## config.mk

```make
export PLATFORM = ihp-sg13g2
export DESIGN_NAME = mem_bus_master
export DESIGN_NICKNAME = d
export VERILOG_FILES = /design/src/rtl/mem_bus_pkg.sv /design/src/rtl/mem_lane_align.sv /design/src/rtl/mem_bus_master.sv
export SDC_FILE = /design/constraint.sdc
export NUM_CORES = 1
export LEC_CHECK = 0
export BUFFER_PORTS_ARGS = -buffer_cell sg13g2_buf_2
export CAP_MARGIN = 0
export CORE_ASPECT_RATIO = 2
export CORE_MARGIN = 20
export CORE_UTILIZATION = 53
export CTS_CLUSTER_DIAMETER = 50
export DETAILED_ROUTE_END_ITERATION = 7
export PLACE_DENSITY = 0.87
export SYNTH_ARGS = -nofsm -noshare
export SYNTH_HDL_FRONTEND = slang
export SYNTH_SLANG_ARGS = --single-unit
```

## constraint.sdc

```tcl
create_clock -name clk -period 1.8 [get_ports clk]
set_input_delay 0.36 -clock clk [delete_from_list [all_inputs] [get_ports clk]]
set_output_delay 0.36 -clock clk [all_outputs]
set_load 0.1 [all_outputs]
```

## src/rtl/mem_bus_pkg.sv

```systemverilog
// Shared encodings and helpers for the main-memory bus master.
// Access sizes, master FSM states and the alignment check.
package mem_bus_pkg;

    localparam logic [1:0] SIZE_B = 2'b00;
    localparam logic [1:0] SIZE_H = 2'b01;
    localparam logic [1:0] SIZE_W = 2'b10;

    typedef enum logic [1:0] {
        IDLE,
        RMW_CAP,
        RMW_WR
    } state_t;

    function automatic logic misaligned(
        input logic [1:0] size,
        input logic [1:0] lsb
    );
        case (size)
            SIZE_B:  return 1'b0;
            SIZE_H:  return lsb[0];
            SIZE_W:  return (lsb != 2'b00);
            default: return 1'b1;
        endcase
    endfunction

endpackage

```

## src/rtl/mem_lane_align.sv

```systemverilog
// Byte-lane extraction for loads and lane merge for sub-word stores.
// Little-endian: lane 0 is bits 7:0.
module mem_lane_align
    import mem_bus_pkg::*;
(
    input  logic [31:0] ld_word,
    input  logic [31:0] st_word,
    input  logic [31:0] st_data,
    input  logic [1:0]  lane,
    input  logic [1:0]  size,
    input  logic        sgn,
    output logic [31:0] ld_data,
    output logic [31:0] st_merged
);

    logic [15:0] sh;
    logic [31:0] mask;
    logic [31:0] rep;

    always_comb begin
        sh      = 16'(ld_word >> {lane, 3'b000});
        ld_data = ld_word;
        mask    = '1;
        rep     = st_data;
        case (size)
            SIZE_B: begin
                ld_data = {{24{sgn & sh[7]}}, sh[7:0]};
                mask    = 32'h0000_00FF << {lane, 3'b000};
                rep     = {4{st_data[7:0]}};
            end
            SIZE_H: begin
                ld_data = {{16{sgn & sh[15]}}, sh[15:0]};
                mask    = 32'h0000_FFFF << {lane[1], 4'b0000};
                rep     = {2{st_data[15:0]}};
            end
            default: ;
        endcase
        st_merged = (st_word & ~mask) | (rep & mask);
    end

endmodule

```

## src/rtl/mem_bus_master.sv

```systemverilog
// CPU-side initiator for the phase-alternating single-port memory.
// Fetch on execute phases, byte/half/word data access with RMW stores.
module mem_bus_master
    import mem_bus_pkg::*;
#(
    parameter int ADDR_W = 32,
    parameter int DATA_W = 32
) (
    input  logic              clk,
    input  logic              Reset,
    input  logic [ADDR_W-1:0] core_pc_next,
    input  logic              core_adv,
    input  logic              req_valid,
    output logic              req_ready,
    input  logic              req_we,
    input  logic [1:0]        req_size,
    input  logic              req_signed,
    input  logic [ADDR_W-1:0] req_addr,
    input  logic [DATA_W-1:0] req_wdata,
    output logic              rsp_valid,
    output logic [DATA_W-1:0] rsp_rdata,
    output logic              rsp_err,
    output logic              instr_valid,
    output logic [DATA_W-1:0] instr_out,
    output logic              stall,
    input  logic              mem_E,
    input  logic [DATA_W-1:0] mem_Mout,
    output logic [ADDR_W-1:0] mem_Next_PC,
    output logic [ADDR_W-1:0] mem_addr,
    output logic [DATA_W-1:0] mem_wdata,
    output logic              mem_S
);

    state_t state_q, state_d;

    logic [ADDR_W-1:0] pc_q;
    logic              first_q;
    logic              ld_q;
    logic              ack_q;
    logic              err_q;
    logic [ADDR_W-1:0] addr_q;
    logic [1:0]        size_q;
    logic              sgn_q;
    logic [DATA_W-1:0] wdata_q;
    logic [DATA_W-1:0] buf_q;
    logic [DATA_W-1:0] ld_data;
    logic [DATA_W-1:0] st_merged;

    logic accept;
    logic mis;
    logic is_word;

    assign req_ready   = (state_q == IDLE) & mem_E & ~Reset;
    assign accept      = req_valid & req_ready;
    assign mis         = misaligned(req_size, req_addr[1:0]);
    assign is_word     = (req_size == SIZE_W);
    assign stall       = (state_q != IDLE);
    assign mem_Next_PC = pc_q;

    mem_lane_align u_align (
        .ld_word   (mem_Mout),
        .st_word   (buf_q),
        .st_data   (wdata_q),
        .lane      (addr_q[1:0]),
        .size      (size_q),
        .sgn       (sgn_q),
        .ld_data   (ld_data),
        .st_merged (st_merged)
    );

    always_ff @(posedge clk) begin
        if (Reset) state_q <= IDLE;
        else       state_q <= state_d;
    end

    always_comb begin
        state_d   = state_q;
        mem_S     = 1'b0;
        mem_addr  = req_addr;
        mem_wdata = req_wdata;
        unique case (state_q)
            IDLE: begin
                if (accept & ~mis & req_we) begin
                    if (is_word) mem_S   = 1'b1;
                    else         state_d = RMW_CAP;
                end
            end
            RMW_CAP: state_d = RMW_WR;
            RMW_WR: begin
                mem_addr  = addr_q;
                mem_wdata = st_merged;
                mem_S     = mem_E;
                state_d   = IDLE;
            end
            default: state_d = IDLE;
        endcase
        if (Reset) mem_S = 1'b0;
    end

    always_ff @(posedge clk) begin
        if (Reset) begin
            pc_q        <= '0;
            first_q     <= 1'b1;
            instr_valid <= 1'b0;
            instr_out   <= '0;
            ld_q        <= 1'b0;
            ack_q       <= 1'b0;
            err_q       <= 1'b0;
        end else begin
            first_q <= 1'b0;
            if (core_adv & mem_E & ~stall)
                pc_q <= core_pc_next;
            instr_valid <= mem_E & ~first_q;
            if (mem_E & ~first_q)
                instr_out <= mem_Mout;
            ld_q  <= accept & ~mis & ~req_we;
            err_q <= accept & mis;
            ack_q <= (accept & ~mis & req_we & is_word)
                   | (state_q == RMW_WR);
        end
    end

    // Request fields only matter while a request is in flight.
    always_ff @(posedge clk) begin
        if (accept) begin
            addr_q  <= req_addr;
            size_q  <= req_size;
            sgn_q   <= req_signed;
            wdata_q <= req_wdata;
        end
        if (state_q == RMW_CAP)
            buf_q <= mem_Mout;
    end

    // Load data comes straight off the memory in the cycle after accept.
    assign rsp_valid = ld_q | ack_q | err_q;
    assign rsp_err   = err_q;
    assign rsp_rdata = ld_q ? ld_data : '0;

endmodule

```

# After elaboration in Yosys (flattened, before gate mapping)
# Index checks and enable logic that the tools add are counted.
# totals
regBits	170
in_bits	137
output_inout_bits	166
elab_cells	69
# op_classes
n_eq_ne	7
shifts	3
n_mux	15
bitwise_logic	25
n_reduce_logical	6
# op_table
cell	count
32-bit one-hot mux with 2 select lines	3
32-bit two-way mux	3
32-bit AND	2
32-bit inverter	1
32-bit OR	1
16-bit by 5-bit left shift with 32-bit output (first input constant)	1
8-bit by 5-bit left shift with 32-bit output (first input constant)	1
32-bit by 5-bit >> shifter with 16-bit output	1
1-bit AND	13
2-bit by 1-bit equality test with 1-bit output (second input constant)	3
2-bit zero test	3
1-bit inverter	5
2-bit equality test (second input constant)	2
1-bit two-way mux	4
2-bit two-way mux	2
2-bit one-hot mux with 2 select lines	1
2-bit nonzero test	2
1-bit OR	3
1-bit one-hot mux with 3 select lines	1
2-bit by 1-bit inequality test with 1-bit output (second input constant)	1
2-bit inequality test (second input constant)	1
1-bit one-hot mux with 2 select lines	1
2-bit AND reduction	1

# Longest topological paths before layout
# Gate-level depths: netlist (run 1).
# depth
word_depth	9
ltp_mapped	7
ltp_nobuf	4

# Cells and area by module
# A second synthesis (run 1) with hierarchy kept.
# hier_totals
cells_unflattened	882
area_unflattened_um2	16862.4
# modules_own_cells
mod	n_inst	cells_per_inst	area_each_um2	seq_area_each_um2
mem_bus_master	1	642	14239.4	8328.1
mem_lane_align	1	240	2623.0	0.0

# Worst setup path before layout (run 1)
# Ideal clock, no wire load.
# synth_path
kind	input-to-output
startpoint	input port mem_Mout[23]
endpoint	output port rsp_rdata[21]
arrival_ns	1.597
required_time_ns	1.440
slack_ns	-0.157
path_stages	6
n_path_buf	2
cell_sequence	buf_4 > mux2_1 > and3_2 > nor4_2 > buf_8 > o21ai_1
# synth_via
elab_chain_len	4
elab_cells_between_ends	5
classes_between	1 x shift; 2 x mux; 2 x bitwise
# synth_lines
item	line	text
from (decl)	mem_bus_master.sv:27	input logic [DATA_W-1:0] mem_Mout,
32-bit by 5-bit >> shifter with 16-bit output (*)	mem_lane_align.sv:21	sh = 16'(ld_word >> {lane, 3'b000});
1-bit AND (on tied branches)	mem_lane_align.sv:32, mem_lane_align.sv:27	
32-bit one-hot mux with 2 select lines (*)	mem_lane_align.sv:25	case (size)
32-bit two-way mux (*)	mem_bus_master.sv:138	assign rsp_rdata = ld_q ? ld_data : '0;
to (decl)	mem_bus_master.sv:21	output logic [DATA_W-1:0] rsp_rdata,
# Mark *: on every way between the ends. The rest lies on a longest branch, timed or not.

# Worst setup path after layout (run 1)
# layout_path
startpoint	register ld_q
endpoint	output port rsp_rdata[21]
# layout_via
elab_chain_len	1
# layout_lines
item	line	text
from (decl)	mem_bus_master.sv:38	logic ld_q;
from (signal assigned)	mem_bus_master.sv:116	ld_q <= accept & ~mis & ~req_we;
32-bit two-way mux	mem_bus_master.sv:138	
# Every way passes these cells.

==> run metrics, run 1 <==
outcome complete, but fails checks; failing checks fanout limit, setup timing; Setup violations, final 64; die area 0.0472 mm²; synth warn 1; Syn Area/Cell 19.2 µm²; grt total ovfl 0; flip-flop and latch count after synthesis 170; share of layout cells above drive strength 1 33.5%; Flop pwr share 46.3%; pre-CTS setup slack -0.0354 ns; vias in the first global route 9126; # diodes 0; largest net degree at the start of global routing 17; H-tree depth 5; synth unique cells 32; die height 288 µm; f_max 487 MHz; CTS Sinks 170; CTS tree built; unrepaired setup endpoints after global routing yes; CTS Buf Count 49; Slew HR 85.5%; Die X 164 µm; CTS root buffer buf_8; Yosys top cell area share 51.2%; combinational share of power 22.7%; Std-Cell Rows 64; register area share after synthesis 51.2%; Cells after Synth 848; Final Instance Area 0.0258 mm²; tap cells 0; Critical Path Sink Type primary output; final setup TNS -7.95 ns; Hold Buf Count CTS 0; # nets final 1567; worst path bufs/invs 2; critical path type reg -> out; Internal 0.00978 W; synthesized cell area 0.0163 mm²; routed wire length 62100 µm; post-route ant nets 0; core outline area 0.0298 mm²; Overall Global Routing Usage 16.3%; routability cong. 0.609; IO buf count 302; Max Slew Vio Count 0; max-fanout violation count 1; Sw Ratio 25.6%; min cycle time layout 2.06 ns; Residual DRC 0; Reg clk slew, reported paths 0.03 ns; largest area contributor in the netlist dfrbpq_1; Clock power frac 31.0%; CP max FO 7; slowest CP cell nand2_1; ys flop type dfrbpq_1; Hold Slack 0.133 ns; drt pass-1 iters 4; LEAKAGE 594 nW; fin crit share 114%; Final Hold Vio Count 0; Hold/Removal Path Class in -> reg; CP top delay family buffers and inverters; first-pass GRT wire length 80600 µm; Longest Clk Path Bufs 3; insertion delay to the later sink of the worst-skew pair 0.38 ns; initial core utilization 54.6%; CP cell instances nand2_1 -> buf_1 -> o21ai_1 -> buf_16; DP HPWL 38200 µm; Vias/cell 6.87; Startpoint Class register; placed inst area 0.0231 mm²; Via Count 9881; final setup margin -0.255 ns; critical path's largest stage delay 0.33 ns; Critical Path RT 1.44 ns; clk_skew 0.00904 ns; Least-Margin Pin Slew 0.364 ns; Fill cells 775; DR WL/cell 43.2 µm; Psw 0.00337 W; max-cap violations 0; initial antenna violation count 0; Iteration-0 DRC Markers 1081; area delta synth->final 58.3%; Cell Pwr Density 510 mW/mm²; top post-synthesis cells by area dfrbpq_1 (51%), mux2_1 (24%), nand2_1 (6.7%); Tot Pwr 0.0131 W; IO Count 303; WP data arrival 1.70 ns; worst vdd ir 0.0117 V
routing by layer:
layer / share of wire [%] / GRT usage, % / vias to the layer above / routed length, µm
Metal1: - / - / 4097 / -
Metal2: 46 / 41.9 / 4794 / 28400
Metal3: 39 / 21.6 / 950 / 24000
Metal4: 15 / 4.21 / 40 / 9490
Metal5: 0.35 / 0.0608 / - / 219
cells in the mapped netlist, types with 2 or more instances:
cell type and n:
nor2_2 2, mux2_1 217, and2_1 9, buf_1 45, buf_2 14, inv_2 2, or2_1 2, a21oi_1 92
nor4_1 2, dfrbpq_1 170, nor2_1 5, and3_2 2, a21o_1 8, nor3_1 2, and3_1 3, nand2b_1 13
buf_8 2, o21ai_1 48, inv_1 13, nor2b_1 4, a22oi_1 23, buf_4 10, nand2_1 151
timing repair:
action	in CTS	in global routing
endpoints found under the setup margin	88	90
resized for setup	126	51
pin swaps	25	24
setup buffers	24	9
final cells by class:
type                    instances  area [µm²]  share of cell area [%]
multi-input cells             590        7370                    28.6
tie cells                     170        1230                    4.79
flip-flops and latches        170        8340                    32.3
repair buffers                434        7180                    27.9
clock inverters                10        54.4                   0.211
clock buffers                  49        1500                    5.83
inverters                      15        96.2                   0.373
cells by family (layout without fill, tap and decap cells):
group / count (synthesis) / in the layout / synth area share, %
buffers and inverters: 87 / 508 / 4.77
and+or+nand+nor: 200 / 200 / 9.71
other: 1 / 170 / 0.0446
DFF: 170 / 170 / 51.2
AOI/OAI and AO/OA: 173 / 173 / 10.1
muxes: 217 / 217 / 24.2
flip-flops by register name, indices dropped and copies added (netlist names):
register,cells
buf_q,32
ld_q,1
mem_Next_PC,32
sgn_q,1
wdata_q,32
addr_q,32
ack_q,1
first_q,1
instr_valid,1
size_q,2
rsp_err,1
state_q,2
instr_out,32
through the flow:
| step | util [%] | std cells |
|---|---|---|
| after floorplan | - | 1017 |
| after global placement | 77.3 | 1351 |
| after detailed placement | 77.3 | 1351 |
| after CTS | 85.3 | 1433 |
| after global routing | 86.4 | 1438 |
| final | 86.4 | 1438 |
worst paths after layout:
kind,slack (ns),startpoint,to,cells past startpoint
worst min register to register,0.30,mem_Next_PC[8],mem_Next_PC[8],2
worst max register to register,0.26,state_q[1],addr_q[20],5
worst min-delay path,0.13,req_we,ld_q,2
worst max-delay path,-0.26,ld_q,rsp_rdata[21],4
power by group through the flow:
| stage | sequential, W | clock [W] | combinational (W) |
|---|---|---|---|
| after global placement | 0.00600 | 0 | 0.00228 |
| after global routing | 0.00610 | 0.00422 | 0.00308 |
| after floorplan | 0.00613 | 0 | 0.00145 |
| final | 0.00608 | 0.00408 | 0.00298 |
| after detailed placement | 0.00603 | 0 | 0.00236 |
| after CTS | 0.00602 | 0.00399 | 0.00268 |
worst register-to-register path: cells and delay by family (launching register included):
family | cells | stage delay (ns)
flip-flops | 1 | 0.22
AND/OR/NAND/NOR | 1 | 0.20
multiplexers | 1 | 0.25
buffers and inverters | 3 | 0.74
layout by cell type (no fill, tap or decap), types with 23 or more instances in the layout:
master / instances
buf_8: 67
buf_2: 231
mux2_1: 191
buf_16: 93
dfrbpq_1: 164
a21oi_1: 75
nand2_1: 151
buf_1: 75
inv_1: 23
o21ai_1: 48
a22oi_1: 23
mux2_2: 26
tiehi: 170
No activity file was read; power rests on OpenSTA's default activity.
==> run 2: changes to the inputs <==
--- a/config.mk
+++ b/config.mk
@@ -9,10 +9,10 @@
 export CAP_MARGIN = 0
 export CORE_ASPECT_RATIO = 2
 export CORE_MARGIN = 20
-export CORE_UTILIZATION = 53
+export CORE_UTILIZATION = 48
 export CTS_CLUSTER_DIAMETER = 50
 export DETAILED_ROUTE_END_ITERATION = 7
-export PLACE_DENSITY = 0.87
+export PLACE_DENSITY = 0.83
 export SYNTH_ARGS = -nofsm -noshare
 export SYNTH_HDL_FRONTEND = slang
 export SYNTH_SLANG_ARGS = --single-unit
==> constraint.sdc (replaced) <==
create_clock -name clk -period 1.7 [get_ports clk]
set_input_delay 0.34 -clock clk [delete_from_list [all_inputs] [get_ports clk]]
set_output_delay 0.34 -clock clk [all_outputs]
set_load 0.1 [all_outputs]
==> run 2 against run 1 <==
Compared with the run above:
- the run still ends with fanout limit, setup timing unresolved
- setup slack gained 0.067 ns
- combinational power shrank 7.7%
- first-iteration DRC count shrank 45%
==> run metrics, run 2 (same netlist as run 1, synthesis figures left out) <==
outcome complete, but fails checks; failing checks fanout limit, setup timing; initial antenna violation count 0 (unchanged); grt total ovfl 0 (unchanged); Sw Ratio 23.6% (-2.0 points); Final Hold Vio Count 0 (unchanged); LEAKAGE 788 nW (+33%); combinational share of power 20.6% (-2.1 points); Vias/cell 5.96 (-13%); CP max FO 8 (+1); drt pass-1 iters 4 (unchanged); Startpoint Class register; routed wire length 48600 µm (-22%); Internal 0.0102 W (+4.2%); # diodes 0 (unchanged); DP HPWL 37500 µm (-1.8%); max-cap violations 0 (unchanged); max-fanout violation count 1 (unchanged); Std-Cell Rows 68 (+6.3%); vias in the first global route 8518 (-6.7%); Clock power frac 31.6% (+0.6 points); die height 300 µm (+4.4%); initial core utilization 48.9% (-5.7 points); Hold/Removal Path Class in -> reg; WP data arrival 1.55 ns (-0.15 ns); wire length on Metal2 25500 µm (-11%); most common cell after layout, fill and taps aside buf_2; Longest Clk Path Bufs 3 (unchanged); share of layout cells above drive strength 1 31.7% (-1.8 points); Setup violations, final 64 (unchanged); IO Count 303 (unchanged); CTS root buffer buf_8; Max Slew Vio Count 0 (unchanged); Psw 0.00315 W (-6.6%); tap cells 0 (unchanged); Least-Margin Pin Slew 0.352 ns (-0.0119 ns); H-tree depth 5 (unchanged); clk_skew 0.0104 ns (+0.00137 ns); insertion delay to the later sink of the worst-skew pair 0.37 ns (about the same); Metal4 Wirelength 3860 µm (-59%); worst vdd ir 0.00956 V (-19%); Via Count 8529 (-14%); Die X 170 µm (+3.8%); IO buf count 302 (unchanged); Flop pwr share 47.8% (+1.5 points); critical path type reg -> out; Slew HR 86.0% (+0.48 points); largest net degree at the start of global routing 17 (unchanged); f_max 530 MHz; fin crit share 111%; Residual DRC 0 (unchanged); WL Metal3 19200 µm (-20%); Critical Path RT 1.36 ns (-0.08 ns); # nets final 1560 (-0.45%); Hold Slack 0.126 ns (-0.00769 ns); DR WL/cell 33.9 µm (-21%); post-route ant nets 0 (unchanged); most frequent cells in the layout buf_2 (229), mux2_1 (202), tiehi (170), dfrbpq_1 (164), nand2_1 (151); final setup margin -0.188 ns (+0.0672 ns); Overall Global Routing Usage 12.5% (-3.8 points); routability cong. 0.608 (-0.16%); core outline area 0.0333 mm² (+12%); area delta synth->final 56.8%; Cell Pwr Density 522 mW/mm² (+2.4%); final setup TNS -7.20 ns (+0.746 ns); CTS Buf Count 49 (unchanged); Iteration-0 DRC Markers 599 (-45%); CTS tree built; CTS Sinks 170 (unchanged); first-pass GRT wire length 68700 µm (-15%); Critical Path Sink Type primary output; min cycle time layout 1.89 ns; Reg clk slew, reported paths 0.03 ns (about the same); die area 0.0511 mm² (+8.4%); unrepaired setup endpoints after global routing yes
-- run 2: critical path, cell delays in order, from the launching register on --
cell	delay, ns
dfrbpq_2	0.23
mux2_1	0.18
and3_2	0.10
nor4_2	0.19
buf_8	0.13
buf_16	0.08
o21ai_1	0.13
buf_16	0.14
-- run 2: what timing repair did --
action,4_1_cts,5_1_grt
setup buffers,8,8
pin swaps,16,29
hold endpoints to repair,0,0
hold buffers,0,0
resized for setup,85,31
setup endpoints to repair,90,91
-- run 2: worst paths after layout --
path | from | endpoint | slack [ns] | cells past startpoint
setup / recovery | addr_q[0] | rsp_rdata[30] | -0.19 | 7
hold / removal | req_we | ld_q | 0.13 | 2
setup reg to reg | state_q[1] | addr_q[12] | 0.35 | 5
hold reg to reg | instr_out[10] | instr_out[10] | 0.30 | 2
-- run 2: metrics by stage --
step | instance area, µm² | util (%) | instances | setup WS (ns) | total power, W
detailed placement | 23300 | 69.9 | 1358 | 0.00615 | 0.00893
floorplan | 17600 | - | 1017 | -0.160 | 0.00803
global placement | 23300 | 69.9 | 1358 | 0.0502 | 0.00883
finish | 25500 | 76.6 | 1431 | -0.188 | 0.0133
CTS | 25300 | 76.0 | 1424 | -0.204 | 0.0133
global route | 25500 | 76.6 | 1431 | -0.268 | 0.0137
-- run 2: final cells by class --
cell class                      count  area, µm²
Clock buffer                       49       1500
Clock inverter                     10       54.4
Fill cell                        1240       7790
Inverter                           15       85.3
Multi-Input combinational cell    590       7320
Sequential cell                   170       8340
Tie cell                          170       1230
Timing Repair Buffer              427       6980
-- run 2: routing by layer --
layer / GRT usage, % / up-vias / share of wire (%)
Metal3: 17.1 / 417 / 40
Metal5: 0 / - / 0.066
Metal4: 1.81 / 2 / 7.9
Metal1: - / 4083 / -
Metal2: 33.0 / 4027 / 52
-- run 2: power groups by stage --
stage	combinational [W]	clock (W)	sequential (W)
final	0.00275	0.00421	0.00637
after global routing	0.00290	0.00442	0.00642
after CTS	0.00268	0.00421	0.00636
after detailed placement	0.00254	0	0.00639
after global placement	0.00247	0	0.00636
after floorplan	0.00154	0	0.00649
==> run 3: changes to the inputs <==
--- a/config.mk
+++ b/config.mk
@@ -5,12 +5,13 @@
 export SDC_FILE = /design/constraint.sdc
 export NUM_CORES = 1
 export LEC_CHECK = 0
-export BUFFER_PORTS_ARGS = -buffer_cell sg13g2_buf_2
+export BUFFER_PORTS_ARGS = -buffer_cell sg13g2_buf_1
 export CAP_MARGIN = 0
 export CORE_ASPECT_RATIO = 2
 export CORE_MARGIN = 20
 export CORE_UTILIZATION = 48
 export CTS_CLUSTER_DIAMETER = 50
+export CTS_CLUSTER_SIZE = 4
 export DETAILED_ROUTE_END_ITERATION = 7
 export PLACE_DENSITY = 0.83
 export SYNTH_ARGS = -nofsm -noshare
==> run 3 against run 2 <==
Compared with the run above:
- the run still ends with fanout limit, setup timing unresolved
- maximum frequency rose by 1.7%
- via count is 4.2% lower
- worst hold slack gained 0.0016 ns
- global-route usage shrank 0.72 points
- sequential cell count did not move
- non-clock buffer count grew 13
- register-to-register slack better by 0.04 ns
- utilization decreased by 5.2 points
- die area unchanged
- routed wire length is 7.8% lower
- critical endpoint is now rsp_rdata[26]
==> run metrics, run 3 (same netlist as run 1, synthesis figures left out) <==
CTS Buf Count 49 (unchanged); worst path bufs/invs 3 (unchanged); initial antenna violation count 0 (unchanged); f_max 538 MHz (+1.7%); # nets final 1573 (+0.83%); Setup violations, final 64 (unchanged); Longest Clk Path Bufs 3 (unchanged); clk_skew 0.00797 ns (-0.00245 ns); CTS Sinks 170 (unchanged); CP cell instances mux2_1 -> and3_2 -> nor4_2 -> buf_4 -> buf_8 -> o21ai_1 -> buf_8; H-tree depth 5 (unchanged); Clock power frac 31.8% (+0.2 points); share of layout cells above drive strength 1 16.8% (-15 points); R2R Path End addr_q[24]; WP data arrival 1.52 ns (-0.03 ns); Hold/Removal Path Class in -> reg; insertion delay to the later sink of the worst-skew pair 0.37 ns (about the same); Iteration-0 DRC Markers 589 (-1.7%); Sw Ratio 23.1% (-0.49 points); FF-to-FF path depth 5 (unchanged); IO buf count 302 (unchanged); wire length on Metal2 23500 µm (-7.5%); outcome complete, but fails checks; routed wire length 44800 µm (-7.8%); Internal 0.0101 W (-1.1%); Final Hold Vio Count 0 (unchanged); largest net degree at the start of global routing 17 (unchanged); pre-CTS setup slack -0.0434 ns (-0.0495 ns); grt total ovfl 0 (unchanged); critical path depth in cells 7 (unchanged); critical path's largest stage delay 0.23 ns (about the same); Least-Margin Pin Slew 0.454 ns (+0.102 ns); CTS tree built; unrepaired setup endpoints after global routing yes; Psw 0.00303 W (-3.7%); most frequent cells in the layout buf_1 (288), mux2_1 (217), tiehi (170), dfrbpq_1 (164), nand2_1 (151); worst vdd ir 0.0240 V (+150%); final setup margin -0.157 ns (+0.0307 ns); Slew HR 81.9% (-4.1 points); min cycle time layout 1.86 ns (-0.0307 ns); post-route ant nets 0 (unchanged); die height 300 µm (unchanged); Hold Buf Count CTS 0 (unchanged); Setup crit end rsp_rdata[26]; Std-Cell Rows 68 (unchanged); Core Util, Final 71.4% (-5.2 points); R2R Path Start state_q[1]; Residual DRC 0 (unchanged); Startpoint Class register; Critical Path RT 1.36 ns (about the same); Overall Global Routing Usage 11.8% (-0.72 points); Top cell by count, worst path buf_8; core outline area 0.0333 mm² (unchanged); Reg clk slew, reported paths 0.03 ns (about the same); fin crit share 109% (-1.8 points); Critical path origin addr_q[0]; Metal4 Wirelength 2870 µm (-26%); CP top delay family buffers and inverters; IO Count 303 (unchanged); # diodes 0 (unchanged); critical path type reg -> out; vias in the first global route 8255 (-3.1%); routability cong. 0.597 (-1.9%); Via Count 8174 (-4.2%); CP max FO 6 (-2); Flop pwr share 48.5% (+0.7 points); failing checks fanout limit, setup timing; CTS root buffer buf_8; max-fanout violation count 1 (unchanged); DP HPWL 35600 µm (-5.0%); final setup TNS -4.99 ns (+2.21 ns); drt pass-1 iters 4 (unchanged); die area 0.0511 mm² (unchanged); Vias/cell 5.66 (-5.0%); Die X 170 µm (unchanged); DR WL/cell 31.0 µm (-8.6%); Critical Path Sink Type primary output; slowest CP cell dfrbpq_2; most common cell after layout, fill and taps aside buf_1; Reg2Reg Setup Slack 0.39 ns (+0.04 ns); LEAKAGE 823 nW (+4.5%); area delta synth->final 46.2%; initial core utilization 48.9% (unchanged); first-pass GRT wire length 64700 µm (-5.9%); tap cells 0 (unchanged); WL Metal3 18400 µm (-4.6%); combinational share of power 19.7% (-0.9 points); Cell Pwr Density 551 mW/mm² (+5.4%); Max Slew Vio Count 0 (unchanged); max-cap violations 0 (unchanged)
run 3: routing by layer:
layer	vias to the layer above	share of wire, %	global-route usage (%)
Metal1	4109	-	-
Metal2	3734	53	31.3
Metal3	327	41	16.4
Metal4	4	6.4	1.18
Metal5	-	0.045	0
run 3: cell type report:
cell class	instances	area, µm²
Fill cell	1404	9520
Tie cell	170	1230
Clock buffer	49	1500
Timing Repair Buffer	440	5280
Inverter	15	85.3
Multi-Input combinational cell	590	7300
Clock inverter	10	54.4
Sequential cell	170	8340
run 3: how the worst min path moves through the flow:
stage	end	slack (ns)	start	depth (start not counted)
4_1_cts	ld_q	0.09	req_we	2
3_3_place_gp	mem_Next_PC[10]	0.28	mem_Next_PC[10]	2
3_5_place_dp	instr_out[16]	0.29	instr_out[16]	2
2_1_floorplan	addr_q[10]	0.30	addr_q[10]	1
5_1_grt	ld_q	0.1	req_we	2
6_report	ld_q	0.13	req_we	2
run 3: power groups by stage:
stage	clock network (W)	logic [W]	registers, W
floorplan	0	0.00154	0.00649
global placement	0	0.00227	0.00637
detailed placement	0	0.00232	0.00639
CTS	0.00420	0.00254	0.00636
global route	0.00437	0.00273	0.00641
finish	0.00417	0.00258	0.00636
run 3: what timing repair did:
item	in CTS	in global routing
endpoints found under the setup margin	89	88
gates resized for setup	97	10
pin swaps	27	23
setup buffers	17	4
gates cloned	0	0
run 3: per-stage QoR:
step                hold slack (ns)  area, µm²  power (W)  instances
floorplan                     0.299      17600    0.00803       1017
global placement              0.284      21500    0.00864       1365
detailed placement            0.289      21500    0.00871       1365
CTS                          0.0878      23700     0.0131       1441
global route                 0.0986      23800     0.0135       1444
finish                        0.127      23800     0.0131       1444
